## src/rtl/comfort_scheduler.sv

```systemverilog
// Occupancy-gated heater/cooler/light scheduler with minimum-on and dead-time enforcement.
// Define COMFORT_SCHED_ECO_EN to make the HOLD phase count as unoccupied for load and light gating.
module comfort_scheduler #(
    parameter int HOLD_CYC = 16,
    parameter int MIN_ON   = 8,
    parameter int MIN_OFF  = 8,
    parameter int CTR_W    = 8
) (
    input  logic       clk,
    input  logic       reset,
    input  logic       motion_sen,
    input  logic       req_heat,
    input  logic       req_cool,
    input  logic       req_light,
    input  logic       power_ok,
    output logic       heater_en,
    output logic       cooler_en,
    output logic       light_en,
    output logic       occupied,
    output logic [1:0] load_state
);

    typedef enum logic [1:0] {
        VACANT   = 2'b00,
        OCCUPIED = 2'b01,
        HOLD     = 2'b10
    } occ_t;

    typedef enum logic [1:0] {
        OFF  = 2'b00,
        HEAT = 2'b01,
        COOL = 2'b10,
        DEAD = 2'b11
    } load_t;

    localparam logic [CTR_W-1:0] HOLD_LOAD = CTR_W'(HOLD_CYC - 1);
    localparam logic [CTR_W-1:0] ON_LIMIT  = CTR_W'(MIN_ON);
    localparam logic [CTR_W-1:0] OFF_LOAD  = CTR_W'(MIN_OFF - 1);
    localparam logic [CTR_W-1:0] CTR_ONE   = CTR_W'(1);
    localparam logic [CTR_W-1:0] CTR_ZERO  = '0;

    occ_t             occ_q, occ_d;
    logic [CTR_W-1:0] hold_q, hold_d;
    load_t            load_q, load_d;
    logic [CTR_W-1:0] load_tmr_q, load_tmr_d;
    logic             light_q;

    logic occ_gate;
    logic eff_heat;
    logic eff_cool;
    logic grant_req;
    logic grant_ok;

    assign occupied = (occ_q == OCCUPIED) || (occ_q == HOLD);

`ifdef COMFORT_SCHED_ECO_EN
    assign occ_gate = (occ_q == OCCUPIED);
`else
    assign occ_gate = occupied;
`endif

    // Conflicting heat and cool requests cancel each other out.
    assign eff_heat = req_heat && !req_cool && occ_gate && power_ok;
    assign eff_cool = req_cool && !req_heat && occ_gate && power_ok;
    assign grant_ok = power_ok && occ_gate;

    always_ff @(posedge clk or negedge reset) begin
        if (!reset) begin
            occ_q  <= VACANT;
            hold_q <= CTR_ZERO;
        end else begin
            occ_q  <= occ_d;
            hold_q <= hold_d;
        end
    end

    always_comb begin
        occ_d  = occ_q;
        hold_d = hold_q;
        unique case (occ_q)
            VACANT: begin
                if (motion_sen) begin
                    occ_d = OCCUPIED;
                end
            end
            OCCUPIED: begin
                if (!motion_sen) begin
                    occ_d  = HOLD;
                    hold_d = HOLD_LOAD;
                end
            end
            HOLD: begin
                if (motion_sen) begin
                    occ_d = OCCUPIED;
                end else if (hold_q == CTR_ZERO) begin
                    occ_d = VACANT;
                end else begin
                    hold_d = hold_q - CTR_ONE;
                end
            end
            default: begin
                occ_d  = VACANT;
                hold_d = CTR_ZERO;
            end
        endcase
    end

    always_ff @(posedge clk or negedge reset) begin
        if (!reset) begin
            load_q     <= OFF;
            load_tmr_q <= CTR_ZERO;
        end else begin
            load_q     <= load_d;
            load_tmr_q <= load_tmr_d;
        end
    end

    // A grant survives a dropped request until MIN_ON, but never a loss of power or occupancy.
    always_comb begin
        load_d     = load_q;
        load_tmr_d = load_tmr_q;
        grant_req  = 1'b0;
        unique case (load_q)
            OFF: begin
                if (eff_heat) begin
                    load_d     = HEAT;
                    load_tmr_d = CTR_ZERO;
                end else if (eff_cool) begin
                    load_d     = COOL;
                    load_tmr_d = CTR_ZERO;
                end
            end
            HEAT, COOL: begin
                grant_req = (load_q == HEAT) ? eff_heat : eff_cool;
                if (!grant_ok) begin
                    load_d     = DEAD;
                    load_tmr_d = OFF_LOAD;
                end else if (!grant_req && (load_tmr_q == ON_LIMIT)) begin
                    load_d     = DEAD;
                    load_tmr_d = OFF_LOAD;
                end else if (load_tmr_q != ON_LIMIT) begin
                    load_tmr_d = load_tmr_q + CTR_ONE;
                end
            end
            DEAD: begin
                if (load_tmr_q == CTR_ZERO) begin
                    load_d = OFF;
                end else begin
                    load_tmr_d = load_tmr_q - CTR_ONE;
                end
            end
            default: begin
                load_d     = OFF;
                load_tmr_d = CTR_ZERO;
            end
        endcase
    end

    always_ff @(posedge clk or negedge reset) begin
        if (!reset) begin
            light_q <= 1'b0;
        end else begin
            light_q <= req_light && occ_gate;
        end
    end

    assign light_en   = light_q;
    assign heater_en  = (load_q == HEAT);
    assign cooler_en  = (load_q == COOL);
    assign load_state = load_q;

    // The only way between heating and cooling runs through DEAD.
    assert property (@(posedge clk) disable iff (!reset) (load_q == HEAT) |=> (load_q != COOL));
    assert property (@(posedge clk) disable iff (!reset) (load_q == COOL) |=> (load_q != HEAT));
    assert property (@(posedge clk) !(heater_en && cooler_en));

endmodule
```

## config.mk

```make
export PLATFORM = asap7
export DESIGN_NAME = comfort_scheduler
export DESIGN_NICKNAME = d
export VERILOG_FILES = /design/src/rtl/comfort_scheduler.sv
export SDC_FILE = /design/constraint.sdc
export NUM_CORES = 1
export LEC_CHECK = 0
export BUFFER_PORTS_ARGS = -buffer_cell BUFx2_ASAP7_75t_R
export CAP_MARGIN = 20
export CORE_UTILIZATION = 50
export CORNER = BC
export CTS_CLUSTER_DIAMETER = 15
export CTS_CLUSTER_SIZE = 10
export DETAILED_ROUTE_END_ITERATION = 10
export PLACE_DENSITY = 0.74
export SYNTH_ARGS = -nofsm -noshare
export SYNTH_HDL_FRONTEND = slang
export SYNTH_SLANG_ARGS = --single-unit
```

## constraint.sdc

```tcl
# times in ps, capacitances in fF
create_clock -name clk -period 430 [get_ports clk]
set_clock_uncertainty 15 [all_clocks]
set_input_delay 0 -clock clk [delete_from_list [all_inputs] [get_ports clk]]
set_output_delay 0 -clock clk [all_outputs]
set_load 10 [all_outputs]
```

==> impl_metrics.ini, run 1 <==
[run_status]
status = complete, no violations

[timing]
setup-violations-final = 0
rsz0062_at_grt = false
worst_slew_pin_slew_ps = 69.8
tns_ps = 0
fmax_mhz = 3870
hold_viol = 0
relSlewSlack_pct = 78.2
final-max-slew-violation-count = 0
fin_crit_ps = 258
finalCritPeriodShare_pct = 60.1

[global_route]
grt_max_degree = 22
grt_util_m4_pct = 1.38
grt-busiest-layer = M2
gr-usage-all-layers_pct = 7.47
grt_overflow_total = 0
grt_pass1_vias = 1723
m3_usage_pct = 14.7
grt_pass1_wl_um = 769
globalRoutem2Util_pct = 18.4

[setup_path]
startpoint_type = flop
arrival_ps = 266
end_kind = flop
r2r_cells = 6
crit_top_cell = AND4x1
required_ps = 438
crit_path_max_fanout = 10
slowest_stage = DFFASRHQNx1
crit_chain = AND4x1 > AND4x1 > AO33x2 > OR2x6 > AO221x1 > AO21x2
cpPeakStageDelay_ps = 70
worstSetupPathType = reg2reg

[floorplan]
die_area_sq_um = 78.3
num_rows = 25
io_pins = 13
die_h_um = 8.85
core_area_sq_um = 45.9
start_util_pct = 51.0
die_x_um = 8.85

[routing]
drc_errors = 0
drtAntennaViolNets = 0
drt_wl_total_um = 449
dr.pass1.iters = 3
initialDrtViolationCount = 59
avgRoutedWirePerCell_um = 1.62
routed_via_density = 6.86
dr_total_vias = 1900

[logic_synthesis]
yosysSeqAreaShare_pct = 34.0
yosysMostFrequentCell = INVx1
synthTopCellsByArea = DFFASRHQNx1 (34%), AO21x1 (5.6%), OA21x2 (5.2%)
ys.flop_type = DFFASRHQNx1
postSynthAreaPerCell_sq_um = 0.130
synthDistinctLibCells = 43
synth_common_cells = INVx1 (26), DFFASRHQNx1 (21), AO21x1 (15)
synth_top_area_share_pct = 34.0
syn_inst = 180
yosysTopAreaCell = DFFASRHQNx1
ys_seq_elements = 21
synth_async_sr_flop_share_pct = 100
syn_area_sq_um = 23.4
yosys_warnings = 1

[job]
max-cap-violations = 0

[finish]
nets = 235
fillers = 257
multi_input_area_sq_um = 13.6
drive_gt1_share_pct = 37.0
register_area_sq_um = 7.96
antenna_cells = 0
fin_cells = 277
syn_to_final_growth_pct = 18.5

[power_and_ir_drop]
finalPower_mw = 0.388
p_leak_nw = 15.0
ir_drop_mv = 2.69
power_density_mw_per_mm2 = 14000

[clocking]
clkSlewWorstSetupHoldPaths_ps = 28
clkSinkCount = 21
cts_max_path_buffers = 2
htree_levels = 1
cts_setup_buffers = 0
cts_tree = done
numCtsBuffers = 3
clkLatencyLatePin_ps = 35
cts_resized = 0
ctsRootBufferMaster = BUFx2

[place]
dp_hpwl_um = 314
io_buffers = 12
gp_congestion = 0.560
dp.cells = 255

[worst_hold_path]
hp-class = in2async
through the flow:
| step | hold slack (ps) | area, sq um | setup slack, ps | util (%) |
|---|---|---|---|---|
| 3_5_place_dp | -3.73 | 26.0 | 180 | 56.7 |
| 5_1_grt | 1.43 | 27.8 | 169 | 60.5 |
| 4_1_cts | 0.399 | 27.8 | 175 | 60.5 |
| 6_report | 0.385 | 27.8 | 172 | 60.5 |
| 3_3_place_gp | -3.49 | 26.0 | 184 | 56.7 |
| 2_1_floorplan | -31.9 | 24.3 | 181 | - |
cells by family after synthesis:
family                 Yosys count  synth area share [%]
other                            1                 0.187
AO/OA/AOI/OAI                   60                  29.5
flip-flops                      21                  34.0
buffers and inverters           35                  8.02
XOR/XNOR                         3                  2.11
AND/OR/NAND/NOR                 60                  26.2
power by group:
| part | switching (mW) | internal [mW] |
|---|---|---|
| Sequential | 0.0445 | 0.0974 |
| Clock | 0.0238 | 0.0253 |
| Combinational | 0.0955 | 0.102 |
| Total | 0.164 | 0.224 |
sequential cells by signal, summed over array words and instances, names as in the netlist:
register    cells
occ_q           2
light_en        1
hold_q          8
load_tmr_q      8
load_state      2
path summary, 6_finish.rpt:
path                          startpoint       endpoint  slack [ps]
max in group asynchronous          reset  load_tmr_q[2]         382
min in group clk              motion_sen       occ_q[0]           4
max                        load_tmr_q[0]  load_tmr_q[4]         172
min reg2reg                    hold_q[3]      hold_q[3]          23
max reg2reg                load_tmr_q[0]  load_tmr_q[4]         172
min                                reset      hold_q[7]         0.4
per-layer routing:
layer	vias to the layer above	routed length, um
M7	-	0
M6	0	0
M5	0	8
M4	10	44
M3	120	223
M2	1052	172
M1	718	-
critical path: cells and delay by family (launching register included):
family,cells,cell delay [ps]
compound gates,3,62
flops,1,70
simple gates,3,94
layout by cell type, fill, tap and decap left out, types with 6 or more instances in the layout:
cell,netlist,layout
BUFx2,3,33
INVx1,26,26
DFFASRHQNx1,21,21
TIEHIx1,1,21
AO21x1,15,15
OA21x2,12,12
AND3x1,9,9
AND2x2,7,7
AND4x1,7,7
NAND2x1,7,7
OR3x1,6,6
AO32x1,6,6
area by class of cell:
class | instances | area share (%)
clock buffers | 4 | 1.63
well taps | 50 | 5.25
repair buffers | 30 | 7.87
tie cells | 21 | 3.31
multi-input cells | 123 | 48.8
flip-flops and latches | 21 | 28.6
inverters | 28 | 4.51
timing repair:
| item | 4_1_cts | 5_1_grt |
|---|---|---|
| hold buffers | 18 | 0 |
| endpoints found under the setup margin | 0 | 0 |
| hold endpoints to repair | 33 | 0 |
No activity file was read; power rests on OpenSTA's default activity.
==> run 2: changes to the inputs <==
--- a/config.mk
+++ b/config.mk
@@ -12,7 +12,7 @@
 export CTS_CLUSTER_DIAMETER = 15
 export CTS_CLUSTER_SIZE = 10
 export DETAILED_ROUTE_END_ITERATION = 10
-export PLACE_DENSITY = 0.74
+export PLACE_DENSITY = 0.77
 export SYNTH_ARGS = -nofsm -noshare
 export SYNTH_HDL_FRONTEND = slang
 export SYNTH_SLANG_ARGS = --single-unit
==> constraint.sdc (replaced) <==
# times in ps, capacitances in fF
create_clock -name clk -period 215 [get_ports clk]
set_clock_uncertainty 15 [all_clocks]
set_input_delay 0 -clock clk [delete_from_list [all_inputs] [get_ports clk]]
set_output_delay 0 -clock clk [all_outputs]
set_load 10 [all_outputs]
==> run 2 against run 1 <==
The run now ends with negative setup slack unresolved; die area unchanged; register-to-register slack lost 180 ps; critical path type unchanged; largest power group unchanged; first-iteration DRC count fell by 58%.
==> impl_metrics.ini, run 2 (synthesis results as in run 1) <==
[place]
io_buffers = 12
dp.cells = 285
gp_congestion = 0.504
place_ws_ps = -8.06
dp_hpwl_um = 343

[power_and_ir_drop]
power_density_mw_per_mm2 = 27300
p_leak_nw = 18.0
ir_drop_mv = 5.50
finalPower_mw = 0.835

[timing]
relSlewSlack_pct = 78.2
fin_crit_ps = 228
setup-violations-final = 8
hold_viol = 0
worst_slew_pin_slew_ps = 69.7
rsz0062_at_grt = true
final-max-slew-violation-count = 0
fmax_mhz = 4390
whs_ps = 2.00
layout_setup_ws_ps = -13.0
finalCritPeriodShare_pct = 106

[clocking]
cts_max_path_buffers = 2
clkSlewWorstSetupHoldPaths_ps = 27
numCtsBuffers = 3
clkLatencyLatePin_ps = 35
clkSinkCount = 21
cts_tree = done
ctsRootBufferMaster = BUFx2
htree_levels = 1

[setup_path]
required_ps = 233
crit_path_max_fanout = 7
end_kind = flop
worstSetupPathType = reg2reg
startpoint_type = flop
arrival_ps = 246

[routing]
drc_errors = 0
initialDrtViolationCount = 25
dr_total_vias = 1970
avgRoutedWirePerCell_um = 1.47
routed_via_density = 6.38
drtAntennaViolNets = 0
dr.pass1.iters = 3
drt_wl_total_um = 453

[finish]
final_cell_mix = BUFx2 (33), BUFx3 (32), INVx1 (26), DFFASRHQNx1 (21), TIEHIx1 (21)
drive_gt1_share_pct = 45.6
nets = 267
antenna_cells = 0
final_common_cell = BUFx2
fin_cells = 309
syn_to_final_growth_pct = 30.3
top_regs = hold_q x8, load_tmr_q x8

[floorplan]
io_pins = 13
die_h_um = 8.85
die_area_sq_um = 78.3
num_rows = 25
core_area_sq_um = 45.9
start_util_pct = 51.0
die_x_um = 8.85

[global_route]
grt_max_degree = 22
grt_pass1_vias = 1850
grt_overflow_total = 0
grt_pass1_wl_um = 792
gr-usage-all-layers_pct = 7.82

[run_status]
status = finished with violations
failed_checks = negative setup slack

[job]
max-cap-violations = 0

[worst_hold_path]
hp-class = in2async
[run 2: changes by cell type in the layout (fill, tap and decap cells not counted), sizes merged]
cell,before,now
BUF,34,66
[run 2: repair_timing]
item | 4_1_cts | 5_1_grt
setup buffers | 0 | 3
hold buffers | 17 | 1
hold endpoints to repair | 33 | 1
gates cloned | 0 | 0
endpoints found under the setup margin | 8 | 9
gates resized for setup | 0 | 1
pin swaps | 6 | 2
[run 2: routing by layer]
metal	wire length (um)	track usage (%)
M7	0	0
M6	0	0
M5	16	3.18
M4	30	1.22
M3	243	17.0
M2	162	16.3
[run 2: per-stage QoR]
stage	utilization, %	instance area [sq um]	TNS [ps]
3_5_place_dp	62.5	28.7	-40.9
5_1_grt	66.5	30.5	-101
6_report	66.5	30.5	-72.8
3_3_place_gp	62.5	28.7	-30.5
4_1_cts	65.8	30.2	-62.4
2_1_floorplan	-	24.4	-163
[run 2: path summary, 6_finish.rpt]
kind                       cells after the start  slack [ps]       start             to
hold / removal                                 5           2       reset      hold_q[4]
max in group asynchronous                      5         167       reset  load_tmr_q[0]
setup reg to reg                               6         -13    occ_q[0]  load_tmr_q[4]
setup / recovery                               6         -13    occ_q[0]  load_tmr_q[4]
hold reg to reg                                1          24   hold_q[3]      hold_q[3]
min in group clk                               5           3  motion_sen       occ_q[0]
[run 2: worst max-delay path: stages, from the launching register on]
cell and delay [ps]:
DFFASRHQNx1 51, XNOR2x1 25, OR4x2 34, AO33x2 37
OR2x6 24, AO221x1 22, AO21x2 17
[run 2: power by group]
group / total [mW] / switching [mW] / internal [mW]
logic: 0.533 / 0.260 / 0.273
clock network: 0.0709 / 0.0459 / 0.0250
registers: 0.231 / 0.0365 / 0.194
[run 2: area by class of cell]
cell class | instances | area [sq um]
multi-input cells | 123 | 13.6
well taps | 50 | 1.46
inverters | 28 | 1.27
flip-flops and latches | 21 | 7.96
tie cells | 21 | 0.919
clock buffers | 4 | 0.292
repair buffers | 62 | 5.06
fillers | 253 | 15.4
